==> src/rtl/cpu_phase_pkg.sv <==
// Shared definitions for the CPU phase sequencer: state encodings, phase-enable
// bundle and the stall-timer width helper. CPU_PHASE_SINGLE_STEP_EN uses ST_PAUSE.
package cpu_phase_pkg;

  localparam int STATE_W = 3;

  // The encoding is fixed so that debug and trace logic can decode the raw state.
  typedef enum logic [STATE_W-1:0] {
    ST_IDLE  = 3'd0,
    ST_FT    = 3'd1,
    ST_DC    = 3'd2,
    ST_EX    = 3'd3,
    ST_WB    = 3'd4,
    ST_HALT  = 3'd5,
    ST_ERR   = 3'd6,
    ST_PAUSE = 3'd7
  } state_t;

  typedef struct packed {
    logic ft;
    logic dc;
    logic ex;
    logic wb;
  } phase_en_t;

  function automatic phase_en_t phase_decode(state_t s);
    phase_en_t en;
    en.ft = (s == ST_FT);
    en.dc = (s == ST_DC);
    en.ex = (s == ST_EX);
    en.wb = (s == ST_WB);
    return en;
  endfunction

  function automatic bit is_running(state_t s);
    return (s == ST_FT) || (s == ST_DC) || (s == ST_EX) || (s == ST_WB);
  endfunction

  // The counter must be able to hold the limit value itself.
  function automatic int unsigned timer_width(int unsigned limit);
    return (limit > 1) ? $clog2(limit + 1) : 1;
  endfunction

endpackage

==> src/rtl/cpu_phase_if.sv <==
// Control/status bundle between the CPU top level and the phase sequencer.
// CPU_PHASE_SINGLE_STEP_EN adds the step_mode/step controls.
interface cpu_phase_if #(
  parameter int CNT_W = 16
) ();

  logic             start;
  logic             stall;
  logic             halt_req;
`ifdef CPU_PHASE_SINGLE_STEP_EN
  logic             step_mode;
  logic             step;
`endif
  logic             en_ft;
  logic             en_dc;
  logic             en_ex;
  logic             en_wb;
  logic             running;
  logic             halted;
  logic             fault;
  logic [CNT_W-1:0] retired;

  modport master (
    output start, stall, halt_req,
`ifdef CPU_PHASE_SINGLE_STEP_EN
    output step_mode, step,
`endif
    input  en_ft, en_dc, en_ex, en_wb, running, halted, fault, retired
  );

  modport slave (
    input  start, stall, halt_req,
`ifdef CPU_PHASE_SINGLE_STEP_EN
    input  step_mode, step,
`endif
    output en_ft, en_dc, en_ex, en_wb, running, halted, fault, retired
  );

endinterface

==> src/rtl/cpu_phase_ctrl_stall_timer.sv <==
// Counts consecutive stalled EX cycles; expired is high once the count equals LIMIT.
// LIMIT = 0 disables expiry entirely.
module stall_timer
  import cpu_phase_pkg::*;
#(
  parameter int unsigned LIMIT = 255
) (
  input  logic clk,
  input  logic rst_n,
  input  logic clear,
  input  logic count,
  output logic expired
);

  localparam int unsigned W = timer_width(LIMIT);

  logic [W-1:0] cnt;

  // NOTE: sequential state is always written with <= so every flop samples the
  // pre-edge values of its neighbours, independent of process ordering.
  always_ff @(posedge clk) begin
    if (!rst_n) begin
      cnt <= '0;
    end else if (clear) begin
      cnt <= '0;
    end else if (count && !expired) begin
      cnt <= cnt + W'(1);
    end
  end

  assign expired = (LIMIT != 0) && (cnt == W'(LIMIT));

endmodule

==> src/rtl/cpu_phase_ctrl.sv <==
// Four-phase sequencer for the multi-cycle CPU: one-hot FT/DC/EX/WB enables,
// start/halt control, EX stall with timeout fault and retired-instruction counter.
// Optional single-step mode is built when CPU_PHASE_SINGLE_STEP_EN is defined.
module cpu_phase_ctrl
  import cpu_phase_pkg::*;
#(
  parameter int          CNT_W         = 16,
  parameter int unsigned STALL_TIMEOUT = 255
) (
  input logic        clk,
  input logic        rst_n,
  cpu_phase_if.slave bus
);

  state_t           state;
  state_t           state_d;
  logic             halt_latch;
  logic             stall_expired;
  logic [CNT_W-1:0] retired;
  phase_en_t        en;

  stall_timer #(
    .LIMIT (STALL_TIMEOUT)
  ) u_stall_timer (
    .clk     (clk),
    .rst_n   (rst_n),
    .clear   (state != ST_EX),
    .count   ((state == ST_EX) && bus.stall),
    .expired (stall_expired)
  );

  always_ff @(posedge clk) begin
    if (!rst_n) begin
      state <= ST_IDLE;
    end else begin
      state <= state_d;
    end
  end

  // NOTE: state_d gets its default before the case so no path leaves it
  // unassigned; otherwise synthesis would infer a latch.
  always_comb begin
    state_d = state;
    unique case (state)
      ST_IDLE,
      ST_HALT:  if (bus.start) state_d = ST_FT;
      ST_FT:    state_d = ST_DC;
      ST_DC:    state_d = ST_EX;
      ST_EX: begin
        // A stall released in the expiry cycle still completes normally.
        if (!bus.stall)         state_d = ST_WB;
        else if (stall_expired) state_d = ST_ERR;
      end
      ST_WB: begin
        if (halt_latch) begin
          state_d = ST_HALT;
        end else begin
          state_d = ST_FT;
`ifdef CPU_PHASE_SINGLE_STEP_EN
          if (bus.step_mode) state_d = ST_PAUSE;
`endif
        end
      end
      ST_ERR:   state_d = ST_ERR;
`ifdef CPU_PHASE_SINGLE_STEP_EN
      ST_PAUSE: if (bus.step || !bus.step_mode) state_d = ST_FT;
`endif
      default:  state_d = ST_IDLE;
    endcase
  end

  // Halt requests are only meaningful while decode/execute own the instruction.
  always_ff @(posedge clk) begin
    if (!rst_n) begin
      halt_latch <= 1'b0;
    end else if (state_d == ST_FT) begin
      halt_latch <= 1'b0;
    end else if (bus.halt_req && ((state == ST_DC) || (state == ST_EX))) begin
      halt_latch <= 1'b1;
    end
  end

  always_ff @(posedge clk) begin
    if (!rst_n) begin
      retired <= '0;
    end else if (state == ST_WB) begin
      retired <= retired + CNT_W'(1);
    end
  end

  // Outputs are pure decodes of the state flop, so they change only on clk.
  assign en          = phase_decode(state);
  assign bus.en_ft   = en.ft;
  assign bus.en_dc   = en.dc;
  assign bus.en_ex   = en.ex;
  assign bus.en_wb   = en.wb;
  assign bus.running = is_running(state);
  assign bus.halted  = (state == ST_HALT);
  assign bus.fault   = (state == ST_ERR);
  assign bus.retired = retired;

endmodule

==> src/flat_wrapper.sv <==
// flat-port wrapper written by rule: the top's interface ports become plain ports
module cpu_phase_ctrl_flat import cpu_phase_pkg::*;
#(
  parameter int          CNT_W         = 16,
  parameter int unsigned STALL_TIMEOUT = 255
)
  (clk, rst_n, bus_start, bus_stall, bus_halt_req, bus_en_ft, bus_en_dc, bus_en_ex, bus_en_wb, bus_running, bus_halted, bus_fault, bus_retired);
  cpu_phase_if #(.CNT_W(CNT_W)) bus_i ();
  input logic clk;
  input logic rst_n;
  input wire logic [$bits(bus_i.start)-1:0] bus_start;
  input wire logic [$bits(bus_i.stall)-1:0] bus_stall;
  input wire logic [$bits(bus_i.halt_req)-1:0] bus_halt_req;
  output wire logic [$bits(bus_i.en_ft)-1:0] bus_en_ft;
  output wire logic [$bits(bus_i.en_dc)-1:0] bus_en_dc;
  output wire logic [$bits(bus_i.en_ex)-1:0] bus_en_ex;
  output wire logic [$bits(bus_i.en_wb)-1:0] bus_en_wb;
  output wire logic [$bits(bus_i.running)-1:0] bus_running;
  output wire logic [$bits(bus_i.halted)-1:0] bus_halted;
  output wire logic [$bits(bus_i.fault)-1:0] bus_fault;
  output wire logic [$bits(bus_i.retired)-1:0] bus_retired;
  assign bus_i.start = bus_start;
  assign bus_i.stall = bus_stall;
  assign bus_i.halt_req = bus_halt_req;
  assign bus_en_ft = bus_i.en_ft;
  assign bus_en_dc = bus_i.en_dc;
  assign bus_en_ex = bus_i.en_ex;
  assign bus_en_wb = bus_i.en_wb;
  assign bus_running = bus_i.running;
  assign bus_halted = bus_i.halted;
  assign bus_fault = bus_i.fault;
  assign bus_retired = bus_i.retired;
  cpu_phase_ctrl #(.CNT_W(CNT_W), .STALL_TIMEOUT(STALL_TIMEOUT)) u_core (.clk(clk), .rst_n(rst_n), .bus(bus_i));
endmodule
==> config.mk <==
export PLATFORM = ihp-sg13g2
export DESIGN_NAME = cpu_phase_ctrl_flat
export DESIGN_NICKNAME = d
export VERILOG_FILES = /design/src/rtl/cpu_phase_pkg.sv /design/src/rtl/cpu_phase_if.sv /design/src/rtl/cpu_phase_ctrl_stall_timer.sv /design/src/rtl/cpu_phase_ctrl.sv /design/src/flat_wrapper.sv
export SDC_FILE = /design/constraint.sdc
export NUM_CORES = 1
export LEC_CHECK = 0
export BUFFER_PORTS_ARGS = -buffer_cell sg13g2_buf_2
export CORE_UTILIZATION = 35
export DETAILED_ROUTE_END_ITERATION = 8
export PLACE_DENSITY_LB_ADDON = 0.15
export SYNTH_ARGS = -nofsm -noshare
export SYNTH_HDL_FRONTEND = slang
export SYNTH_SLANG_ARGS = --single-unit
==> constraint.sdc <==
create_clock -name clk -period 1.85 [get_ports clk]
set_clock_uncertainty 0.15 [all_clocks]
set_input_delay 0.37 -clock clk [delete_from_list [all_inputs] [get_ports clk]]
set_output_delay 0.37 -clock clk [all_outputs]
set_load 0.02 [all_outputs]
==> Word level (Yosys, flattened, before mapping) <==
Index checks and enable logic that the tools add are counted.
{ "totals": {"reg_bits": 28, "input_bits": 5, "output_inout_bits": 23, "elab_cells": 33} }
{ "op_classes": {"n_addsub": 2, "n_eq_ne": 9, "n_mux": 5, "bitwise_logic": 1, "n_reduce_logical": 12} }
{ "ops": {"columns": ["cell", "count"], "rows": [
  ["$pmux W3 S6", 1],
  ["$add A16 B1 Y16 const B", 1],
  ["$mux W3", 4],
  ["$eq A3 B3 Y1 const B", 3],
  ["$add A8 B1 Y8 const B", 1],
  ["$eq A8 B8 Y1 const B", 1],
  ["$eq A3 B1 Y1 const B", 2],
  ["$eq A3 B2 Y1 const B", 2],
  ["$reduce_or A2 Y1", 3],
  ["$logic_or A1 B1 Y1", 4],
  ["$logic_and A1 B1 Y1", 3],
  ["$logic_not A3 Y1", 1],
  ["$ne A3 B2 Y1 const B", 1],
  ["$logic_not A1 Y1", 1],
  ["$not A1 Y1", 1]
]} }

==> Logic depth before layout (Yosys ltp) <==
Gate-level depths: netlist (run 1).
{ "depth": {"word_depth": 6, "mapped_depth": 6, "depth_no_buf": 5} }

==> By module <==
A second synthesis (run 1) with hierarchy kept.
{ "unflattened": {"hier_cells": 176, "hier_area_um2": 2844.9} }
{ "by_module_without_submodules": {"columns": ["mod", "instances", "cells_each", "area_per_inst_um2", "seq_area_each_um2"], "rows": [
  ["cpu_phase_ctrl", 1, 130, 2079.3, 979.8],
  ["stall_timer", 1, 46, 765.7, 391.9]
]} }

==> Worst setup path after synthesis (run 1) <==
OpenSTA, ideal clock, no wires.
{ "synth_timing": {"kind": "reg-to-reg", "startpoint": "register u_core.retired[6], in the netlist u_core.bus.retired[6]", "endpoint": "register u_core.retired[14], in the netlist u_core.bus.retired[14]", "setup_ns": 0.122, "t_arrival_ns": 1.045, "required_time_ns": 1.578, "setup_slack_ns": 0.533, "path_stages_with_launch": 6, "n_path_buf": 1, "synth_period_minus_slack_ns": 1.317, "cell_sequence": "dfrbpq_1 -> nand4_1 -> or2_1 -> buf_1 -> nor4_1 -> mux2_1"} }
{ "synth_via": {"elab_chain_len": 1} }
{ "synth_lines": {"columns": ["element", "line", "source"], "rows": [
  ["from (decl)", "cpu_phase_ctrl.sv:19", "logic [CNT_W-1:0] retired;"],
  ["from (signal assigned)", "cpu_phase_ctrl.sv:87", "retired <= retired + CNT_W'(1);"],
  ["$add A16 B1 Y16", "cpu_phase_ctrl.sv:87", null]
]} }
Every way passes these cells.
A chain may end at the register's enable or synchronous reset.

==> Final worst setup path (run 1) <==
{ "layout_timing": {"startpoint": "register u_core.state[1]", "endpoint": "output port bus_running"} }
{ "layout_via": {"elab_chain_len": 4, "elab_cells_between_ends": 7, "cone_classes": "eq/ne (4); reduce/logical (3)"} }
{ "layout_lines": {"columns": ["element", "line", "source"], "rows": [
  ["from (decl)", "cpu_phase_ctrl.sv:15", "state_t state;"],
  ["from (signal assigned)", "cpu_phase_ctrl.sv:36", "state <= state_d;"],
  ["$eq A3 B1 Y1 or $eq A3 B2 Y1 (tied branches)", "cpu_phase_pkg.sv:36", "return (s == ST_FT) || (s == ST_DC) || (s == ST_EX) || (s == ST_WB);"],
  ["$logic_or A1 B1 Y1 (2 in series)", "cpu_phase_pkg.sv:36", null],
  ["$logic_or A1 B1 Y1 *", "cpu_phase_pkg.sv:36", null],
  ["to (decl)", "flat_wrapper.sv:18", "output wire logic [$bits(bus_i.running)-1:0] bus_running;"]
]} }
Mark *: on every way between the ends. The rest lies on a longest branch, timed or not.

==> qor.yml, run 1 <==
detailed_routing:
  drc: 0
  wl_um: 4580
  vias: 1255
  drt_iter0_drc: 54
  wl_per_cell_um: 19.5
  via_per_inst: 5.34
  drtPass1Iterations: 4
  ant_nets: 0
sta:
  fmax_ghz: 0.642
  drv_slew: 0
  tightest_slew_ps: 429
  relSlewSlack_pct: 82.9
  rsz0062_at_grt: "false"
  final-hold-violation-count: 0
  period_needed_ps: 1560
  setup_violations: 0
  drv_fanout: 0
  period_share_pct: 84.2
  fin_setup_tns_ps: 0
clocking:
  clkTransAtPathRegs_ps: 50
  clk_latency_ps: 200
  cts.sinks: 28
  cts_max_level: 2
  postCtsSetupRepairBufs: 0
  hold_buffers: 0
  numCtsBuffers: 5
  cts_tree: "built"
  post_cts_resized: 0
  cts_root_buf: "buf_4"
  clockBufferDepth: 2
outcome:
  status: "finished, final reports clean"
worst_setup_path:
  r2r-start: "u_core.state[0]"
  crit_path_end_kind: "output port"
  r2r_setup_slack_ps: 400
  path_cells: "buf_1, nor2_1, xnor2_1, buf_2"
  crit_path_top_delay_cell: "nor2_1"
  crit_family: "buffers and inverters"
  worst-path-buf-inv: 2
  crit_path_start_kind: "register"
  crit_type: "register to output port"
  reg2regPathDepth: 5
  crit_path_max_fanout: 8
  cp.arrival_ps: 1040
  r2r-end: "u_core.u_stall_timer.cnt[4]"
  crit_path_max_incr_delay_ps: 220
  required_ps: 1330
logic_synthesis:
  synth_compound_area_share_pct: 7.45
  yosys_warnings: 1
  yosys.area_share.simple_pct: 28.4
  synth_cell_types: 28
  syn_area_per_cell_um2: 16.6
  syn_area_um2: 2920
  synth_cells: 176
  synth_comb_area_leader: "simple AND/OR/NAND/NOR gates"
  ys_ff_latch: 28
  synthMuxAreaShare_pct: 6.21
  seq_area_frac_synth_pct: 46.9
  yosys.area_share.xor_xnor_pct: 3.48
global_routing:
  grt_pass1_wl_um: 7620
  first_global_vias: 1329
  grt_usage_pct: 4.25
  grt_max_degree: 9
  grt_overflow: 0
  antenna_found_initial: 0
floorplan:
  rows: 23
  die-area_um2: 16000
  initial_utilization_pct: 37.1
  dieWidth_um: 126
  die_height_um: 126
  tap_cells: 0
  io_pins: 28
  core_area_um2: 7890
layout:
  n_fill_cell: 503
  layout_common_cells: "dfrbpq_1, tiehi, buf_2, nor2_1, inv_1"
  nets: 242
  drive_gt1_share_pct: 15.7
  fin_cells: 235
  antenna_cells: 0
  areaGrowthSynthToFinish_pct: 14.5
pwr:
  ir_drop_mv: 1.70
  leakage_nw: 292
  p_per_area_nw_per_um2: 333
hold_path:
  min_path_cells: 2
  hold_start: "u_core.u_stall_timer.cnt[2]"
  hold_end: "u_core.u_stall_timer.cnt[2]"
  hold_path.class: "register to register"
placement:
  placed_cells: 230
  io_buffer_count: 27
  routabilityCongestion: 0.511
  dp_hpwl_um: 3570
job:
  max-cap-violations: 0
-- cells by family (layout without fill, tap and decap cells) --
family                    count (synthesis)  count (layout)
other                                     1              28
buffers and inverters                    20              52
and+or+nand+nor                          87              87
DFF                                      28              28
xor gates and xnor gates                  7               7
AOI/OAI and AO/OA                        23              23
muxes                                    10              10
-- registers in the layout, indices dropped and copies added (netlist names) --
signal / cells
u_core.halt_latch: 1
u_core.state: 3
u_core.u_stall_timer.cnt: 8
u_core.bus.retired: 16
-- metrics by stage --
step	cell area, um^2	util, %	power, mW	hold slack (ps)	setup slack (ps)
after floorplan	3120	-	0.892	125	533
after global placement	3270	41.5	0.902	143	377
after detailed placement	3270	41.5	0.903	145	372
after CTS	3350	42.4	1.13	160	267
after global routing	3350	42.4	1.16	174	191
final	3350	42.4	1.12	155	293
-- worst reg2reg max path, delay by kind of cell (launching register included) --
family | cells | stage delay (ps)
simple gates | 2 | 590
buf+inv | 2 | 320
flops | 1 | 200
mux | 1 | 90
-- per-layer routing --
layer / routed length (um) / global-route usage (%) / vias to the layer above
Metal5: 0 / 0 / -
Metal4: 22 / 0 / 0
Metal3: 2290 / 7.41 / 8
Metal2: 2270 / 9.86 / 532
Metal1: - / - / 715
-- layout make-up --
class                   instances  area [um^2]  share of cell area (%)
flip-flops and latches         28         1370                    41.0
multi-input cells             127         1330                    39.8
repair buffers                 34          296                    8.84
tie cells                      28          203                    6.07
clock buffers                   5         72.6                    2.17
inverters                      13         70.8                    2.11
-- cells in the mapped netlist --
cell type	n	share of area, %
or2_1	1	0.31
nand4_1	4	1.5
and2_1	12	3.7
a21o_1	2	0.87
buf_4	2	0.99
nor2b_2	1	0.43
xnor2_1	6	3.0
nand3_1	7	2.2
inv_1	13	2.4
and4_1	2	0.99
xor2_1	1	0.50
nor4_2	1	0.74
o21ai_1	10	3.1
a22oi_1	1	0.37
buf_16	2	3.1
nand2b_1	3	0.93
tiehi	1	0.25
nor3_2	3	1.7
mux2_1	10	6.2
nor2_1	25	6.2
or3_1	7	3.0
a21oi_1	10	3.1
buf_1	3	0.74
nand2_1	7	1.7
nand3b_1	2	0.87
dfrbpq_1	28	47
nor3_1	6	1.9
nor4_1	6	2.2
-- worst max-delay path by stage --
stage / from / to / slack (ps) / cells after the start
6_report: u_core.state[1] / bus_running / 290 / 4
5_1_grt: u_core.state[1] / bus_running / 190 / 4
2_1_floorplan: u_core.bus.retired[6] / u_core.bus.retired[14] / 530 / 5
3_5_place_dp: rst_n / u_core.u_stall_timer.cnt[4] / 370 / 5
4_1_cts: u_core.state[1] / bus_running / 270 / 4
3_3_place_gp: rst_n / u_core.u_stall_timer.cnt[6] / 380 / 5
-- where the power goes --
| group | switching, mW | internal, mW |
|---|---|---|
| registers | 0.00330 | 0.823 |
| logic | 0.0428 | 0.0219 |
| clock network | 0.124 | 0.100 |
| total | 0.170 | 0.945 |
(Power assumes the default switching activity.)
==> inputs of run 2 (changes only) <==
Clock period 1.85 ns to 1.4 ns, I/O delays scaled along.
==> run 2 against run 1 <==
  * Count of clock-buffer cells in the layout unchanged
  * Highest routed layer unchanged
  * Critical path type unchanged
  * Die area stayed put
  * Sequential power is 32% higher
  * Total power grew 33%
  * First-iteration DRC count shrank 33%
==> qor.yml, run 2 (synthesis results as in run 1) <==
sta:
  period_share_pct: 92.6
  relSlewSlack_pct: 90.8  # +7.9 points
  hold_ws_ps: 153  # -2.07 ps
  fin_setup_tns_ps: 0  # unchanged
  fmax_ghz: 0.771
  rsz0062_at_grt: "false"
  fin_ws_ps: 103  # -190 ps
  drv_slew: 0  # unchanged
  tightest_slew_ps: 231  # -198 ps
  drv_fanout: 0  # unchanged
  setup_violations: 0  # unchanged
  period_needed_ps: 1300
  final-hold-violation-count: 0  # unchanged
pwr:
  clock_power_share_pct: 20.1  # about the same
  total_power_mw: 1.48  # +33%
  pwr-share-seq_pct: 73.5  # -0.6 points
  ir_drop_mv: 4.12  # +140%
  p_comb_share_pct: 6.4  # +0.6 points
  leakage_nw: 284  # -2.6%
  internal_power_mw: 1.25  # +33%
  p_sw_mw: 0.230  # +35%
  p_sw_share_pct: 15.5  # +0.24 points
  p_per_area_nw_per_um2: 430  # +29%
clocking:
  cts_tree: "built"
  numCtsBuffers: 5  # unchanged
  clockBufferDepth: 2  # unchanged
  cts.sinks: 28  # unchanged
  cts_root_buf: "buf_4"
  clk_latency_ps: 200  # about the same
  clkTransAtPathRegs_ps: 50  # about the same
  cts_max_level: 2  # unchanged
layout:
  n_fill_cell: 511  # +1.6%
  top_regs: "u_core.bus.retired (16), u_core.u_stall_timer.cnt (8), u_core.state (3)"
  drive_gt1_share_pct: 18.4  # +2.6 points
  nets: 252  # +4.1%
  layout_common_cells: "buf_2, dfrbpq_1, tiehi, nor2_1, buf_1"
  areaGrowthSynthToFinish_pct: 18.0
  final_common_cell: "buf_2"
  fin_cells: 245  # +4.3%
  final_area_um2: 3450  # +3.1%
  postLayoutCoreUtil_pct: 43.7  # +1.3 points
  largest_reg_flops: 16  # unchanged
  antenna_cells: 0  # unchanged
  regMostFlops: "u_core.bus.retired"
detailed_routing:
  wl_um: 4740  # +3.4%
  via_per_inst: 5.38  # +0.81%
  drt_iter0_drc: 36  # -33%
  drc: 0  # unchanged
  wl_metal4_um: 69  # +210%
  route.metal3.wl_um: 2350  # +2.7%
  metal2_length_um: 2320  # +2.2%
  wl_per_cell_um: 19.4  # -0.77%
  vias: 1319  # +5.1%
  drtPass1Iterations: 6  # +2
  ant_nets: 0  # unchanged
worst_setup_path:
  required_ps: 970  # -360 ps
  r2r-start: "u_core.bus.retired[6]"
  crit_path_max_incr_delay_ps: 210  # about the same
  startpoint: "u_core.state[1]"
  crit_path_end_kind: "output port"
  path_cells: "buf_2, nor2_2, and2_1, buf_2"
  critPathMostFrequentCell: "buf_2"
  crit_type: "register to output port"
  cp.arrival_ps: 870  # -170 ps
  crit_path_top_delay_cell: "dfrbpq_1"
  crit_path_start_kind: "register"
  worst-path-buf-inv: 2  # unchanged
  crit_path_max_fanout: 8  # unchanged
  crit_family: "buffers and inverters"
floorplan:
  rows: 23  # unchanged
  initial_utilization_pct: 37.1  # unchanged
  dieWidth_um: 126  # unchanged
  io_pins: 28  # unchanged
  die_height_um: 126  # unchanged
  core_area_um2: 7890  # unchanged
  tap_cells: 0  # unchanged
  die-area_um2: 16000  # unchanged
placement:
  io_buffer_count: 27  # unchanged
  dp_hpwl_um: 3680  # +3.0%
  routabilityCongestion: 0.509  # -0.29%
  placed_area_um2: 3340  # +2.0%
  placed_cells: 238  # +3.5%
  place_ws_ps: 92.4  # -279 ps
global_routing:
  grt_usage_pct: 4.39  # +0.14 points
  antenna_found_initial: 0  # unchanged
  first_global_vias: 1392  # +4.7%
  grt_max_degree: 9  # unchanged
  grt_overflow: 0  # unchanged
  grt_pass1_wl_um: 7750  # +1.6%
job:
  max-cap-violations: 0  # unchanged
outcome:
  status: "finished, final reports clean"
hold_path:
  hold_path.class: "input port to register"
  hold_start: "bus_stall"
## run 2: changes by cell type in the layout (fill, tap and decap cells not counted)
cell	delta
buf_2	+3
nor2_1	-1
nor2_2	+1
inv_1	-2
buf_4	+1
buf_1	+6
nor4_1	-1
inv_2	+2
nor4_2	+1
## run 2: power groups by stage
stage / Sequential [mW] / Clock, mW / Combinational [mW]
after CTS: 1.09 / 0.313 / 0.0898
final: 1.09 / 0.299 / 0.0944
after global placement: 1.11 / 0 / 0.0883
after global routing: 1.09 / 0.340 / 0.108
after floorplan: 1.11 / 0 / 0.0718
after detailed placement: 1.11 / 0 / 0.0883
## run 2: layer usage
layer	global-route usage (%)	vias up	share of wire, %
Metal3	7.84	16	50
Metal5	0	-	0
Metal4	0	0	1.5
Metal2	9.92	564	49
Metal1	-	739	-
## run 2: final timing paths
check | endpoint | slack, ps | depth (start not counted)
max | bus_en_wb | 100 | 4
max reg2reg | u_core.bus.retired[12] | 120 | 5
min reg2reg | u_core.u_stall_timer.cnt[2] | 160 | 2
min | u_core.state[0] | 150 | 3
## run 2: repair_timing
item                                    in CTS  in global routing
hold buffers                                 0                  0
endpoints found under the setup margin       3                  9
setup buffers                                0                  2
gates resized for setup                      2                  5
pin swaps                                    0                  1
## run 2: area by class of cell
cell class / instances / area [um^2] / area share, %
sequential: 28 / 1370 / 39.8
multi-input combinational: 127 / 1350 / 39.0
timing repair buffer: 44 / 381 / 11.0
tie: 28 / 203 / 5.89
inverter: 13 / 74.4 / 2.16
clock buffer: 5 / 72.6 / 2.10
## run 2: worst register-to-register path: cells and delay by family, from the launching register on
kind,cells,stage delay (ps)
AND/OR/NAND/NOR,3,470
flip-flops,1,230
multiplexers,1,180
buffers and inverters,1,140
==> inputs of run 3 (changes only) <==
Settings changed: CORE_UTILIZATION 35 to 26, RECOVER_POWER from default to 50.
==> run 3 against run 2 <==
  * Worst setup slack got worse by 9.5 ps
  * Wire length increased by 12%
  * Critical path type unchanged
  * Non-clock buffer count is 3 higher
  * Worst hold slack gained 5.4 ps
  * Core utilization fell by 12 points
==> qor.yml, run 3 (synthesis results as in run 1) <==
worst_setup_path:
  r2r-start: "u_core.bus.retired[0]"
  r2r-end: "u_core.bus.retired[15]"
  cp.arrival_ps: 880  # about the same
  path_cells: "buf_2, nor2_2, and2_1, buf_2"
  crit_path_end_kind: "output port"
  required_ps: 970  # about the same
  crit_path_max_incr_delay_ps: 200  # about the same
  crit_path_top_delay_cell: "dfrbpq_2"
  crit_type: "register to output port"
  startpoint: "u_core.state[1]"
  r2r_setup_slack_ps: 100  # -20 ps
  critPathMostFrequentCell: "buf_2"
  reg2regPathDepth: 4  # -1
  crit_end: "bus_en_wb"
  crit_path_max_fanout: 8  # unchanged
  crit_path_start_kind: "register"
floorplan:
  initial_utilization_pct: 27.1  # -9.9 points
  core_area_um2: 10800  # +37%
  tap_cells: 0  # unchanged
  die_height_um: 141  # +12%
  die-area_um2: 19900  # +25%
  io_pins: 28  # unchanged
  rows: 27  # +17%
  dieWidth_um: 141  # +12%
clocking:
  clockBufferDepth: 2  # unchanged
  hold_buffers: 0  # unchanged
  clk_latency_ps: 200  # about the same
  clkTransAtPathRegs_ps: 50  # about the same
  cts_max_level: 2  # unchanged
  cts_root_buf: "buf_4"
  cts_tree: "built"
  numCtsBuffers: 5  # unchanged
  cts.sinks: 28  # unchanged
  postCtsSetupRepairBufs: 0  # unchanged
sta:
  period_needed_ps: 1310  # +9.45 ps
  setup_violations: 0  # unchanged
  hold_ws_ps: 158  # +5.36 ps
  relSlewSlack_pct: 90.5  # -0.30 points
  rsz0062_at_grt: "false"
  drv_slew: 0  # unchanged
  tightest_slew_ps: 238  # +7.61 ps
  fin_setup_tns_ps: 0  # unchanged
  drv_fanout: 0  # unchanged
  period_share_pct: 93.3  # +0.68 points
  fin_ws_ps: 93.8  # -9.45 ps
  fmax_ghz: 0.766  # -0.72%
  final-hold-violation-count: 0  # unchanged
detailed_routing:
  wl_um: 5310  # +12%
  drc: 0  # unchanged
  drt_iter0_drc: 78  # +120%
  wl_per_cell_um: 21.4  # +11%
  metal2_length_um: 2910  # +25%
  drtPass1Iterations: 4  # -2
  vias: 1304  # -1.1%
  ant_nets: 0  # unchanged
  wl_metal4_um: 10  # -86%
  route.metal3.wl_um: 2380  # +1.5%
  via_per_inst: 5.26  # -2.3%
layout:
  areaGrowthSynthToFinish_pct: 17.6
  antenna_cells: 0  # unchanged
  largest_reg_flops: 16  # unchanged
  top_regs: "u_core.bus.retired (16), u_core.u_stall_timer.cnt (8), u_core.state (3)"
  n_fill_cell: 767  # +50%
  final_common_cell: "buf_1"
  nets: 255  # +1.2%
  drive_gt1_share_pct: 12.9  # -5.5 points
  regMostFlops: "u_core.bus.retired"
  layout_common_cells: "buf_1, tiehi, dfrbpq_1, nor2_1, buf_2"
  fin_cells: 248  # +1.2%
  postLayoutCoreUtil_pct: 31.9  # -12 points
  final_area_um2: 3440  # -0.32%
global_routing:
  first_global_vias: 1444  # +3.7%
  grt_overflow: 0  # unchanged
  grt_max_degree: 9  # unchanged
  grt_usage_pct: 3.90  # -0.49 points
  grt_pass1_wl_um: 8690  # +12%
  antenna_found_initial: 0  # unchanged
placement:
  io_buffer_count: 27  # unchanged
  routabilityCongestion: 0.489  # -4.0%
  placed_area_um2: 3370  # +1.0%
  dp_hpwl_um: 4150  # +13%
  place_ws_ps: 102  # +9.79 ps
  placed_cells: 243  # +2.1%
pwr:
  total_power_mw: 1.49  # +0.66%
  p_per_area_nw_per_um2: 434  # +0.98%
  leakage_nw: 458  # +61%
  ir_drop_mv: 2.33  # -43%
outcome:
  status: "finished, final reports clean"
hold_path:
  hold_path.class: "register to register"
job:
  max-cap-violations: 0  # unchanged
## run 3: changes by cell type in the layout (fill, tap and decap cells not counted)
cell | previous run | this run
buf_1 | 13 | 31
buf_2 | 30 | 16
buf_4 | 6 | 5
dfrbpq_1 | 28 | 26
dfrbpq_2 | 0 | 2
nor3_1 | 6 | 5
nor3_2 | 3 | 4
nor4_1 | 5 | 6
nor4_2 | 2 | 1
## run 3: worst max-delay path: cells and delay by family, from the launching register on
| kind | cells | cell delay [ps] |
|---|---|---|
| flip-flops | 1 | 200 |
| AND/OR/NAND/NOR | 2 | 250 |
| buffers and inverters | 2 | 230 |
## run 3: worst min path at each step
stage | startpoint | endpoint | slack, ps | cells after the start
after floorplan | u_core.u_stall_timer.cnt[2] | u_core.u_stall_timer.cnt[2] | 120 | 2
after global placement | u_core.u_stall_timer.cnt[2] | u_core.u_stall_timer.cnt[2] | 140 | 2
after detailed placement | u_core.u_stall_timer.cnt[2] | u_core.u_stall_timer.cnt[2] | 140 | 2
after CTS | u_core.u_stall_timer.cnt[2] | u_core.u_stall_timer.cnt[2] | 160 | 2
after global routing | u_core.u_stall_timer.cnt[2] | u_core.u_stall_timer.cnt[2] | 190 | 2
final | u_core.u_stall_timer.cnt[2] | u_core.u_stall_timer.cnt[2] | 160 | 2
## run 3: routing by layer
layer	global-route usage (%)	vias up	share of wire, %
Metal1	-	739	-
Metal3	6.16	3	45
Metal4	0	0	0.19
Metal2	9.86	562	55
Metal5	0	-	0
## run 3: final cells by class
type | count | area (um^2) | share of cell area [%]
Timing Repair Buffer | 47 | 370 | 10.8
Sequential cell | 28 | 1380 | 40.0
Inverter | 13 | 74.4 | 2.16
Multi-Input combinational cell | 127 | 1340 | 39.1
Clock buffer | 5 | 72.6 | 2.11
Tie cell | 28 | 203 | 5.91
## run 3: where the power goes
group / internal, mW / switching, mW / total, mW
logic: 0.0347 / 0.0596 / 0.0942
clock network: 0.133 / 0.172 / 0.305
registers: 1.09 / 0.00645 / 1.09
total: 1.26 / 0.238 / 1.49
## run 3: what timing repair did
item | 4_1_cts | 5_1_grt
pin swaps | 0 | 1
gates resized for setup | 3 | 6
endpoints found under the setup margin | 3 | 8
gates cloned | 0 | 0
